$ cat src/rtl/mcycle_pkg.sv
// mcycle_pkg: shared definitions for the multi-cycle processor controller.
//   state_t      : FSM state encoding (also exported on state_o for debug)
//   OP_*         : opcodes decoded in DECODE
//   ALUOP_*      : operation classes sent to the ALU control decoder
//   ctrl_t       : bundle of every control output driven by the FSM
//   is_mem_state : true for states that wait on mem_ready_i
package mcycle_pkg;

  typedef enum logic [3:0] {
    S_FETCH    = 4'd0,
    S_DECODE   = 4'd1,
    S_MEM_ADDR = 4'd2,
    S_MEM_RD   = 4'd3,
    S_MEM_WB   = 4'd4,
    S_MEM_WR   = 4'd5,
    S_R_EXEC   = 4'd6,
    S_R_WB     = 4'd7,
    S_BRANCH   = 4'd8,
    S_JUMP     = 4'd9,
    S_I_EXEC   = 4'd10,
    S_I_WB     = 4'd11
  } state_t;

  localparam logic [5:0] OP_RTYPE = 6'b000000;
  localparam logic [5:0] OP_LW    = 6'b100011;
  localparam logic [5:0] OP_SW    = 6'b101011;
  localparam logic [5:0] OP_BEQ   = 6'b000100;
  localparam logic [5:0] OP_J     = 6'b000010;
  localparam logic [5:0] OP_ADDI  = 6'b001000;

  localparam logic [5:0] ALUOP_ADD   = 6'b001000;
  localparam logic [5:0] ALUOP_SUB   = 6'b000100;
  localparam logic [5:0] ALUOP_RTYPE = 6'b000000;

  typedef struct packed {
    logic       pc_write;
    logic       ir_write;
    logic       reg_write;
    logic       mem_read;
    logic       mem_write;
    logic       iord;
    logic       reg_dst;
    logic       mem_to_reg;
    logic       alu_src_a;
    logic [1:0] alu_src_b;
    logic [1:0] pc_src;
    logic [5:0] alu_op;
    logic       illegal;
    logic       timeout;
  } ctrl_t;

  localparam ctrl_t CTRL_IDLE = '0;

  function automatic logic is_mem_state(input state_t s);
    return (s == S_FETCH) || (s == S_MEM_RD) || (s == S_MEM_WR);
  endfunction

endpackage

$ cat src/rtl/mcycle_ctrl_timer.sv
// mem_wait_timer: wait-cycle counter for memory states.
//   clk     : clock
//   rst_n   : synchronous active-low reset
//   start   : restart the count (asserted on the cycle the FSM changes state
//             or abandons an access, so the next cycle counts from zero)
//   ready   : memory completion strobe
//   expired : high in the TIMEOUT_CYC-th consecutive cycle with ready low
module mem_wait_timer #(
  parameter int TIMEOUT_CYC = 16
) (
  input  logic clk,
  input  logic rst_n,
  input  logic start,
  input  logic ready,
  output logic expired
);
  localparam logic [7:0] LAST = 8'(TIMEOUT_CYC - 1);

  logic [7:0] cnt;

  // cnt is the number of cycles already spent in the current state. It
  // cannot run past LAST: expiry forces a restart on the same cycle.
  always_ff @(posedge clk) begin
    if (!rst_n)     cnt <= '0;
    else if (start) cnt <= '0;
    else            cnt <= cnt + 8'd1;
  end

  assign expired = !ready && (cnt == LAST);
endmodule

$ cat src/rtl/mcycle_ctrl.sv
// mcycle_ctrl: control FSM of a multi-cycle MIPS-like processor.
// Inputs : clk_i, rst_i (sync, active-low), opcode_i, zero_i, mem_ready_i.
// Outputs: datapath enables (pc/ir/reg write, mem read/write), mux selects
//          (iord, reg_dst, mem_to_reg, alu_src_a/b, pc_src), alu_op,
//          one-cycle illegal_o/timeout_o pulses, state_o for debug.
// Option : MCYCLE_CTRL_PERF_CNT_EN adds cycle_cnt_o and instr_cnt_o.
// Outputs are decoded from the current state and inputs in the same cycle
// (e.g. ir_write_o follows mem_ready_i in FETCH); all are forced to 0 while
// rst_i is low.
module mcycle_ctrl
  import mcycle_pkg::*;
#(
  parameter int TIMEOUT_CYC = 16
) (
  input  logic        clk_i,
  input  logic        rst_i,
  input  logic [5:0]  opcode_i,
  input  logic        zero_i,
  input  logic        mem_ready_i,
  output logic        pc_write_o,
  output logic        ir_write_o,
  output logic        reg_write_o,
  output logic        mem_read_o,
  output logic        mem_write_o,
  output logic        iord_o,
  output logic        reg_dst_o,
  output logic        mem_to_reg_o,
  output logic        alu_src_a_o,
  output logic [1:0]  alu_src_b_o,
  output logic [1:0]  pc_src_o,
  output logic [5:0]  alu_op_o,
  output logic        illegal_o,
  output logic        timeout_o,
  output logic [3:0]  state_o
`ifdef MCYCLE_CTRL_PERF_CNT_EN
  ,
  output logic [31:0] cycle_cnt_o,
  output logic [31:0] instr_cnt_o
`endif
);

  state_t state, state_nxt;
  ctrl_t  ctrl, ctrl_out;
  logic   expired, timeout, restart;

  assign timeout = is_mem_state(state) && expired;
  // A timeout in FETCH stays in FETCH, so it must restart the count too.
  assign restart = (state_nxt != state) || timeout;

  mem_wait_timer #(.TIMEOUT_CYC(TIMEOUT_CYC)) u_timer (
    .clk     (clk_i),
    .rst_n   (rst_i),
    .start   (restart),
    .ready   (mem_ready_i),
    .expired (expired)
  );

  always_comb begin
    ctrl      = CTRL_IDLE;
    state_nxt = state;
    case (state)
      S_FETCH: begin
        if (timeout) begin
          ctrl.timeout = 1'b1;
        end else begin
          ctrl.mem_read = 1'b1;
          if (mem_ready_i) begin
            ctrl.ir_write  = 1'b1;
            ctrl.pc_write  = 1'b1;
            ctrl.alu_src_b = 2'b01;
            ctrl.alu_op    = ALUOP_ADD;
            state_nxt      = S_DECODE;
          end
        end
      end
      S_DECODE: begin
        // ALU precomputes the branch target while the opcode is dispatched.
        ctrl.alu_src_b = 2'b11;
        ctrl.alu_op    = ALUOP_ADD;
        case (opcode_i)
          OP_RTYPE:     state_nxt = S_R_EXEC;
          OP_LW, OP_SW: state_nxt = S_MEM_ADDR;
          OP_BEQ:       state_nxt = S_BRANCH;
          OP_J:         state_nxt = S_JUMP;
          OP_ADDI:      state_nxt = S_I_EXEC;
          default: begin
            ctrl.illegal = 1'b1;
            state_nxt    = S_FETCH;
          end
        endcase
      end
      S_MEM_ADDR: begin
        ctrl.alu_src_a = 1'b1;
        ctrl.alu_src_b = 2'b10;
        ctrl.alu_op    = ALUOP_ADD;
        state_nxt      = (opcode_i == OP_SW) ? S_MEM_WR : S_MEM_RD;
      end
      S_MEM_RD: begin
        if (timeout) begin
          ctrl.timeout = 1'b1;
          state_nxt    = S_FETCH;
        end else begin
          ctrl.iord     = 1'b1;
          ctrl.mem_read = 1'b1;
          if (mem_ready_i) state_nxt = S_MEM_WB;
        end
      end
      S_MEM_WR: begin
        // The abandoned cycle drops mem_write so no late write can land.
        if (timeout) begin
          ctrl.timeout = 1'b1;
          state_nxt    = S_FETCH;
        end else begin
          ctrl.iord      = 1'b1;
          ctrl.mem_write = 1'b1;
          if (mem_ready_i) state_nxt = S_FETCH;
        end
      end
      S_MEM_WB: begin
        ctrl.reg_write  = 1'b1;
        ctrl.mem_to_reg = 1'b1;
        state_nxt       = S_FETCH;
      end
      S_R_EXEC: begin
        ctrl.alu_src_a = 1'b1;
        ctrl.alu_op    = ALUOP_RTYPE;
        state_nxt      = S_R_WB;
      end
      S_R_WB: begin
        ctrl.reg_write = 1'b1;
        ctrl.reg_dst   = 1'b1;
        state_nxt      = S_FETCH;
      end
      S_I_EXEC: begin
        ctrl.alu_src_a = 1'b1;
        ctrl.alu_src_b = 2'b10;
        ctrl.alu_op    = ALUOP_ADD;
        state_nxt      = S_I_WB;
      end
      S_I_WB: begin
        ctrl.reg_write = 1'b1;
        state_nxt      = S_FETCH;
      end
      S_BRANCH: begin
        ctrl.alu_src_a = 1'b1;
        ctrl.alu_op    = ALUOP_SUB;
        ctrl.pc_src    = 2'b01;
        ctrl.pc_write  = zero_i;
        state_nxt      = S_FETCH;
      end
      S_JUMP: begin
        ctrl.pc_src   = 2'b10;
        ctrl.pc_write = 1'b1;
        state_nxt     = S_FETCH;
      end
      default: state_nxt = S_FETCH;
    endcase
  end

  always_ff @(posedge clk_i) begin
    if (!rst_i) state <= S_FETCH;
    else        state <= state_nxt;
  end

  assign ctrl_out     = rst_i ? ctrl : CTRL_IDLE;
  assign pc_write_o   = ctrl_out.pc_write;
  assign ir_write_o   = ctrl_out.ir_write;
  assign reg_write_o  = ctrl_out.reg_write;
  assign mem_read_o   = ctrl_out.mem_read;
  assign mem_write_o  = ctrl_out.mem_write;
  assign iord_o       = ctrl_out.iord;
  assign reg_dst_o    = ctrl_out.reg_dst;
  assign mem_to_reg_o = ctrl_out.mem_to_reg;
  assign alu_src_a_o  = ctrl_out.alu_src_a;
  assign alu_src_b_o  = ctrl_out.alu_src_b;
  assign pc_src_o     = ctrl_out.pc_src;
  assign alu_op_o     = ctrl_out.alu_op;
  assign illegal_o    = ctrl_out.illegal;
  assign timeout_o    = ctrl_out.timeout;
  assign state_o      = rst_i ? state : 4'd0;

`ifdef MCYCLE_CTRL_PERF_CNT_EN
  logic [31:0] cycle_cnt, instr_cnt;
  logic        retire;

  // An instruction retires when a completing state hands back to FETCH;
  // illegal-opcode and timeout exits do not count.
  assign retire = (state != S_FETCH) && (state_nxt == S_FETCH) &&
                  !timeout && !ctrl.illegal;

  always_ff @(posedge clk_i) begin
    if (!rst_i) begin
      cycle_cnt <= '0;
      instr_cnt <= '0;
    end else begin
      cycle_cnt <= cycle_cnt + 32'd1;
      if (retire) instr_cnt <= instr_cnt + 32'd1;
    end
  end

  assign cycle_cnt_o = rst_i ? cycle_cnt : 32'd0;
  assign instr_cnt_o = rst_i ? instr_cnt : 32'd0;
`endif

endmodule

$ cat config.mk
export PLATFORM = ihp-sg13g2
export DESIGN_NAME = mcycle_ctrl
export DESIGN_NICKNAME = d
export VERILOG_FILES = /design/src/rtl/mcycle_pkg.sv /design/src/rtl/mcycle_ctrl_timer.sv /design/src/rtl/mcycle_ctrl.sv
export SDC_FILE = /design/constraint.sdc
export NUM_CORES = 1
export LEC_CHECK = 0
export ABC_CLOCK_PERIOD_IN_PS = 1400
export BUFFER_PORTS_ARGS = -buffer_cell sg13g2_buf_2
export CORE_UTILIZATION = 40
export CTS_CLUSTER_SIZE = 7
export DETAILED_ROUTE_END_ITERATION = 8
export PLACE_DENSITY_LB_ADDON = 0.12
export SLEW_MARGIN = 25
export SYNTH_ARGS = -nofsm -noshare
export SYNTH_HDL_FRONTEND = slang
export SYNTH_SLANG_ARGS = --single-unit
$ cat constraint.sdc
create_clock -name clk_i -period 1.4 [get_ports clk_i]
set_input_delay 0.28 -clock clk_i [delete_from_list [all_inputs] [get_ports clk_i]]
set_output_delay 0.28 -clock clk_i [all_outputs]
set_load 0.005 [all_outputs]
Word-level counts from Yosys, hierarchy flattened
Index checks and enable logic that the tools add are counted.
W data, S select, Z words.
{ "word_totals": {"regBits": 12, "inputBits": 10, "output_inout_bits": 25, "wordCells": 74} }
{ "classes": {"addsub": 1, "n_eq_ne": 18, "muxes": 35, "n_bitwise": 1, "reduce_logical": 17} }
{ "ops": {"columns": ["op", "count"], "rows": [
  ["$mux W4", 9],
  ["$pmux W4 S7", 1],
  ["$mux W21", 1],
  ["$pmux W4 S5", 1],
  ["$pmux W6 S3", 1],
  ["$eq A4 B3 Y1 const B", 4],
  ["$eq A4 B4 Y1 const B", 4],
  ["$mux W1", 14],
  ["$eq A6 B6 Y1 const B", 2],
  ["$reduce_or A3 Y1", 3],
  ["$add A8 B1 Y8 const B", 1],
  ["$eq A4 B2 Y1 const B", 2],
  ["$eq A8 B4 Y1 const B", 1],
  ["$reduce_or A2 Y1", 4],
  ["$eq A6 B2 Y1 const B", 1],
  ["$eq A6 B3 Y1 const B", 1],
  ["$eq A6 B4 Y1 const B", 1],
  ["$logic_not A6 Y1", 1],
  ["$mux W2", 3],
  ["$pmux W2 S3", 1],
  ["$reduce_or A6 Y1", 1],
  ["$eq A4 B1 Y1 const B", 1],
  ["$logic_not A4 Y1", 1],
  ["$ne A4 B4 Y1", 1],
  ["other kinds (9)", 12]
]} }

Logic depth before layout (Yosys ltp)
Gate-level depths: netlist of the first run.
{ "logic_depth": {"ltp_word": 9, "ltp_mapped": 7, "ltp_nobuf": 5} }

Cells and area by module
A second synthesis of the first run with hierarchy kept.
{ "unflattened": {"cells_unflattened": 168, "hier_area_um2": 2092.0} }
{ "by_module_without_submodules": {"columns": ["mod", "n_inst", "cells_per_inst", "area_each_um2", "seq_area_each_um2"], "rows": [
  ["mcycle_ctrl", 1, 129, 1386.2, 196.0],
  ["mem_wait_timer", 1, 39, 705.8, 391.9]
]} }

Worst setup path before layout of the first run
No wires, ideal clock.
{ "synth_timing": {"path_type": "input -> register", "from": "in opcode_i[5]", "to": "reg u_timer.cnt[4]", "setup_ns": 0.144, "arrival_ns": 1.027, "t_required_ns": 1.256, "slack_ns": 0.229, "path_stages": 6, "path_buffers": 1, "cell_sequence": "nor4_1 and3_1 o21ai_1 a21o_1 buf_4 nor4_2"} }
{ "synth_via": {"elab_chain_cells": 7, "word_cells_on_any_way": 13, "cone_classes": "eq/ne (6); mux (3); reduce/logical (4)"} }
{ "synth_rtl": {"columns": ["element", "line", "rtl"], "rows": [
  ["start: declaration", "mcycle_ctrl.sv:17", "input logic [5:0] opcode_i,"],
  ["$eq A6 B6 Y1, on equally long branches", "mcycle_ctrl.sv:80, mcycle_ctrl.sv:96", null],
  ["$reduce_or A2 Y1", "mcycle_ctrl.sv:80", "case (opcode_i)"],
  ["$pmux W4 S5", "mcycle_ctrl.sv:80", null],
  ["$pmux W4 S7 *", "mcycle_ctrl.sv:61", "case (state)"],
  ["$ne A4 B4 Y1 *", "mcycle_ctrl.sv:48", "assign restart = (state_nxt != state) || timeout;"],
  ["$logic_or A1 B1 Y1 *", "mcycle_ctrl.sv:48", null],
  ["$reduce_or A2 Y1 (no line) *", null, null],
  ["end signal: assignment", "mcycle_ctrl_timer.sv:26", "else cnt <= cnt + 8'd1;"],
  ["end: declaration", "mcycle_ctrl_timer.sv:19", "logic [7:0] cnt;"]
]} }
Mark *: on every way between the ends. The rest lies on a longest branch, timed or not.
A chain may end at the register's enable or synchronous reset.

Final worst setup path of the first run
{ "layout_timing": {"from": "reg u_timer.cnt[3]", "to": "out mem_read_o"} }
{ "layout_via": {"elab_chain_cells": 6} }
{ "layout_rtl": {"columns": ["element", "line", "rtl"], "rows": [
  ["$eq A8 B4 Y1", "mcycle_ctrl_timer.sv:29", "assign expired = !ready && (cnt == LAST);"],
  ["$logic_and A1 B1 Y1", "mcycle_ctrl_timer.sv:29", null],
  ["$logic_and A1 B1 Y1", "mcycle_ctrl.sv:46", "assign timeout = is_mem_state(state) && expired;"],
  ["$mux W1", "mcycle_ctrl.sv:63, mcycle_ctrl.sv:99", null],
  ["$mux W1", null, null],
  ["$mux W21", "mcycle_ctrl.sv:165", "assign ctrl_out = rst_i ? ctrl : CTRL_IDLE;"],
  ["end: declaration", "mcycle_ctrl.sv:23", "output logic mem_read_o,"]
]} }
No other way between the ends.

==> metrics.yaml, run 1 <==
timing:
  hold_viol: 0
  rsz0062_at_grt: "true"
  worst_pin_slew_ns: 0.1773
  period_share_pct: 97.06
  slew_headroom_pct: 92.93
  slew_viol_final: 0
  period_minus_slack_ns: 1.359
  finalSetupTns_ns: 0
  fanout_violations: 0
  fmax_mhz: 735.9
  final-setup-viol-count: 0
  skew_ns: 0.004958
grt:
  grt_pass1_wl_um: 7855
  grt_max_degree: 9
  antenna_found_initial: 0
  grtUsageTotal_pct: 5.757
  grt_pass1_vias: 1341
  grt-ovfl-total: 0
clock_tree:
  cts_hold_buf: 0
  cts.path.max_buffers: 2
  cts_sinks: 12
  cts_tree: "built"
  worstSkewPairLatency_ns: 0.17
  cts_root_buffer: "buf_4"
  clkTransAtPathRegs_ns: 0.05
  htreeDepth: 1
  cts_buffers: 3
floorplan:
  floorplan.die_area_um2: 11680
  rows: 18
  die_w_um: 108.1
  start_util_pct: 43.30
  core_um2: 4932
  die_h_um: 108.1
  n_tap_cell: 0
  io_pins: 35
detailed_routing:
  via_per_inst: 5.713
  wirelength_metal2_um: 2574
  drc: 0
  num_vias: 1274
  highest_layer: "Metal5"
  wl_metal4_um: 204
  finalWirelength_um: 4908
  first_pass_iters: 4
  detail_route.wl_per_cell_um: 22.01
  metal3_length_um: 2124
  first_iter_violations: 96
  drtAntennaViolNets: 0
layout:
  nFillCells: 297
  final_core_util_pct: 55.63
  final_cell_area_um2: 2743
  stdcell_count: 223
  layout-drive-gt1-share_pct: 31.84
  syn2layout_area_growth_pct: 28.46
  layout.nets: 235
  n_antenna_cell: 0
synth:
  ys_seq_area_share_pct: 27.53
  synth_commonest_cells: "nor2_1 (18), dfrbpq_1 (12), a21oi_1 (11), o21ai_1 (11)"
  yosysTopAreaCell: "dfrbpq_1"
  yosys.cell_types.count: 31
  synth_top_cell_area_share_pct: 27.53
  ys_seq_elements: 12
  postSynthAreaPerCell_um2: 13.26
  syn_area_um2: 2136
  yosysWarnings: 1
  yosysMostFrequentCell: "nor2_1"
  syn_inst: 161
  synth_flop_cell: "dfrbpq_1"
  synth.area.top_cells: "dfrbpq_1 (28%), nor4_2 (8.2%), nor2_1 (6.1%)"
power:
  fin_total_pwr_mw: 0.7817
  leakagePower_nw: 147.3
  p_per_area_nw_per_um2: 284.9
  ir_worst_vdd_v: 0.004250
placement:
  post-dp-hpwl_um: 3967
  port_buffers: 30
  gp_congestion: 0.5147
  placed_cell_area_um2: 2562
  dpl.cell_count: 215
worst_setup_path:
  cp_max_fo: 3
  r2r-end: "u_timer.cnt[1]"
  critPathArrivalTime_ns: 1.08
  r2r_slack_ns: 0.08
  end_kind: "output port"
  cp.required_ns: 1.12
  path_class: "flop to output port"
  rr_worst_depth: 7
  crit_path_start_kind: "flop"
  r2r_start: "state[0]"
status:
  outcome: "finished, final reports clean"
worst_hold_path:
  hold_depth: 1
  min_from: "u_timer.cnt[0]"
  worstHoldEndpoint: "u_timer.cnt[0]"
  hold_class: "flop to flop"
flow_run:
  drv_cap: 0
[area by class of cell]
type / instances / area, um2 / area share (%)
tie: 16 / 116.1 / 4.233
clock buffer: 3 / 43.55 / 1.587
timing repair buffer: 60 / 546.1 / 19.91
inverter: 8 / 48.99 / 1.786
sequential: 12 / 600.6 / 21.89
multi-input combinational: 124 / 1388 / 50.60
[layer usage]
metal	up-vias	track usage, %
Metal1	688	-
Metal2	548	13.72
Metal3	34	9.401
Metal4	4	0.5263
Metal5	-	0
[registers in the layout, summed over array words and instances, names as in the netlist]
| register | flops |
|---|---|
| u_timer.cnt | 8 |
| state | 4 |
[timing repair]
| action | CTS | global route |
|---|---|---|
| setup buffers | 2 | 3 |
| pin swaps | 1 | 5 |
| resized for setup | 6 | 24 |
| endpoints found under the setup margin | 12 | 16 |
[logic make-up (layout without fill, tap and decap cells)]
kind of cell	Yosys count	count (layout)	synth area share (%)
DFF	12	12	27.53
other	2	16	0.6797
muxes	2	2	1.699
xor gates and xnor gates	10	10	6.797
and+or+nand+nor	82	82	40.19
AOI/OAI and AO/OA	30	30	14.01
buffers and inverters	23	71	9.092
[how the worst max path moves through the flow]
stage                         startpoint        endpoint  cells past startpoint
after floorplan              opcode_i[5]  u_timer.cnt[4]                      6
after global placement       opcode_i[1]  u_timer.cnt[3]                      7
after detailed placement     opcode_i[1]  u_timer.cnt[1]                      7
after CTS                       state[1]     alu_op_o[3]                      7
after global routing      u_timer.cnt[3]      mem_read_o                      6
final                     u_timer.cnt[3]      mem_read_o                      6
[worst max-delay path, stage by stage (launching register included)]
cell and delay, ns:
dfrbpq_1 0.19, and4_2 0.21, nand3b_1 0.10, o21ai_1 0.15, buf_2 0.12, nor4_2 0.04
buf_2 0.09
[cell usage in the layout (no fill, tap or decap), types with 3 or more instances in the layout]
cell,netlist,layout
buf_2,6,39
buf_1,6,18
nor2_1,18,14
tiehi,1,12
o21ai_1,11,11
a21oi_1,11,11
nor4_2,8,10
xor2_1,8,8
inv_1,8,7
nor3_1,7,7
nand2_1,8,7
dfrbpq_2,0,7
nor4_1,8,6
nand4_1,5,5
nor2b_1,7,5
dfrbpq_1,12,5
nor2_2,0,4
and2_1,4,4
nand2b_1,4,4
a22oi_1,4,4
tielo,1,4
buf_4,2,4
a221oi_1,3,3
nand3_1,3,3
[per-stage QoR]
step           setup slack, ns  hold slack (ns)
2_1_floorplan           0.2291           0.2994
3_3_place_gp         0.0006645           0.3184
3_5_place_dp           0.02090           0.3184
4_1_cts               0.002107           0.3305
5_1_grt               -0.04336           0.2802
6_report               0.04110           0.2705
[power by group]
group	switching [mW]	internal [mW]
registers	0.00537	0.476
clock network	0.0692	0.0788
logic	0.0869	0.0653
total	0.161	0.620
Note: power is estimated with default switching activity, not from simulation.
==> run 2: changes to the inputs <==
--- a/config.mk
+++ b/config.mk
@@ -10,6 +10,7 @@
 export CORE_UTILIZATION = 40
 export CTS_CLUSTER_SIZE = 7
 export DETAILED_ROUTE_END_ITERATION = 8
+export MAX_ROUTING_LAYER = Metal4
 export PLACE_DENSITY_LB_ADDON = 0.12
 export SLEW_MARGIN = 25
 export SYNTH_ARGS = -nofsm -noshare
==> run 2 against run 1 <==
  * Via count shrank 0.39%
  * Power fell by 0.13%
  * Final cell count unchanged
  * Worst setup slack worse by 0.0088 ns
  * Clock power hardly changed
  * Die area is the same
  * Global-route usage increased by 2.3 points
  * Largest power group unchanged
==> metrics.yaml, run 2 (same netlist as run 1, synthesis figures left out) <==
status:
  outcome: "finished, final reports clean"  # unchanged
clock_tree:
  cts_sinks: 12  # unchanged
  cts_buffers: 3  # unchanged
  cts_root_buffer: "buf_4"  # unchanged
  cts_tree: "built"  # unchanged
  cts.path.max_buffers: 2  # unchanged
  htreeDepth: 1  # unchanged
  worstSkewPairLatency_ns: 0.17  # about the same
  clkTransAtPathRegs_ns: 0.04  # was 0.05 ns
worst_setup_path:
  path_class: "flop to output port"  # unchanged
  cp.required_ns: 1.12  # about the same
  end_kind: "output port"  # unchanged
  critPathArrivalTime_ns: 1.09  # was 1.08 ns
  crit_path_start_kind: "flop"  # unchanged
  cp_max_fo: 3  # unchanged
timing:
  finalSetupTns_ns: 0  # unchanged
  worst_pin_slew_ns: 0.1842  # was 0.1773 ns
  period_share_pct: 97.69  # was 97.06%
  final-setup-viol-count: 0  # unchanged
  rsz0062_at_grt: "true"  # unchanged
  skew_ns: 0.004362  # was 0.004958 ns
  fanout_violations: 0  # unchanged
  period_minus_slack_ns: 1.368  # was 1.359 ns
  timing.final.ws_setup_ns: 0.03233  # was 0.04110 ns
  slew_headroom_pct: 92.66  # was 92.93%
  fmax_mhz: 731.2  # was 735.9 MHz
  slew_viol_final: 0  # unchanged
  hold_viol: 0  # unchanged
worst_hold_path:
  hold_class: "flop to flop"  # unchanged
detailed_routing:
  drc: 0  # unchanged
  drtAntennaViolNets: 0  # unchanged
  num_vias: 1269  # was 1,274
  finalWirelength_um: 4874  # was 4908 um
  first_pass_iters: 6  # was 4
  first_iter_violations: 106  # was 96
  via_per_inst: 5.691  # was 5.713
  detail_route.wl_per_cell_um: 21.86  # was 22.01 um
layout:
  multiInputGateArea_um2: 1388  # unchanged
  largest_register_ffs: 8  # unchanged
  final_common_cell: "buf_2"  # unchanged
  seq_area_um2: 600.6  # unchanged
  layout-drive-gt1-share_pct: 31.84  # unchanged
  nFillCells: 297  # unchanged
  syn2layout_area_growth_pct: 28.46  # unchanged
  stdcell_count: 223  # unchanged
  n_antenna_cell: 0  # unchanged
  regMostFlops: "u_timer.cnt"  # unchanged
  final_cell_area_um2: 2743  # unchanged
  mostFrequentLayoutCells: "buf_2 (39), buf_1 (18), nor2_1 (14), tiehi (12)"  # unchanged
  reg.largest.list: "u_timer.cnt (8), state (4)"  # unchanged
  layout.nets: 235  # unchanged
floorplan:
  rows: 18  # unchanged
  n_tap_cell: 0  # unchanged
  start_util_pct: 43.30  # unchanged
  die_w_um: 108.1  # unchanged
  die_h_um: 108.1  # unchanged
  floorplan.die_area_um2: 11680  # unchanged
  io_pins: 35  # unchanged
  core_um2: 4932  # unchanged
grt:
  grtUsageTotal_pct: 8.043  # was 5.757%
  antenna_found_initial: 0  # unchanged
  grt_pass1_vias: 1344  # was 1,341
  grt-ovfl-total: 0  # unchanged
  grt_pass1_wl_um: 7855  # unchanged
  grt_max_degree: 9  # unchanged
placement:
  post-dp-hpwl_um: 3967  # unchanged
  gp_congestion: 0.6406  # was 0.5147
  port_buffers: 30  # unchanged
  dpl.cell_count: 215  # unchanged
  dpl_worst_slack_ns: 0.02090  # unchanged
  placed_cell_area_um2: 2562  # unchanged
power:
  ir_worst_vdd_v: 0.004249  # was 0.004250 V
  leakagePower_nw: 147.3  # about the same
  p_per_area_nw_per_um2: 284.6  # was 284.9 nW/um2
  fin_total_pwr_mw: 0.7807  # was 0.7817 mW
flow_run:
  drv_cap: 0  # unchanged
## run 2: path summary, 6_finish.rpt
check	from	end	slack, ns	cells after the start
worst max register to register	state[1]	u_timer.cnt[1]	0.09	7
worst min-delay path	u_timer.cnt[0]	u_timer.cnt[0]	0.27	1
worst max-delay path	state[1]	mem_read_o	0.03	6
worst min register to register	u_timer.cnt[0]	u_timer.cnt[0]	0.27	1
## run 2: timing repair
| item | 4_1_cts | 5_1_grt |
|---|---|---|
| setup buffers | 2 | 3 |
| pin swaps | 1 | 6 |
| gates resized for setup | 6 | 24 |
| hold buffers | 0 | 0 |
| setup endpoints to repair | 12 | 16 |
## run 2: layer usage
layer	global-route usage, %	vias to the layer above	wire, um
Metal5	-	-	0
Metal2	13.77	550	2583
Metal1	-	689	-
Metal3	9.371	30	2108
Metal4	0.5263	0	181
## run 2: area by class of cell
type | count | area share [%]
Inverter | 8 | 1.786
Multi-Input combinational cell | 124 | 50.60
Clock buffer | 3 | 1.587
Sequential cell | 12 | 21.89
Timing Repair Buffer | 60 | 19.91
Tie cell | 16 | 4.233
## run 2: power by group
group | internal [mW] | switching (mW)
combinational | 0.0653 | 0.0869
clock | 0.0788 | 0.0682
sequential | 0.476 | 0.00533
total | 0.620 | 0.160
## run 2: worst max-delay path, cell delays in order, from the launching register on
cell	delay, ns
dfrbpq_1	0.21
xor2_1	0.14
mux2_1	0.13
o21ai_1	0.09
buf_2	0.10
nor4_2	0.14
buf_2	0.12
## run 2: metrics by stage
| step | util [%] | hold slack [ns] |
|---|---|---|
| 6_report | 55.63 | 0.2709 |
| 5_1_grt | 55.63 | 0.2802 |
| 4_1_cts | 53.61 | 0.3305 |
| 3_5_place_dp | 51.95 | 0.3184 |
| 3_3_place_gp | 51.95 | 0.3184 |
| 2_1_floorplan | - | 0.2994 |
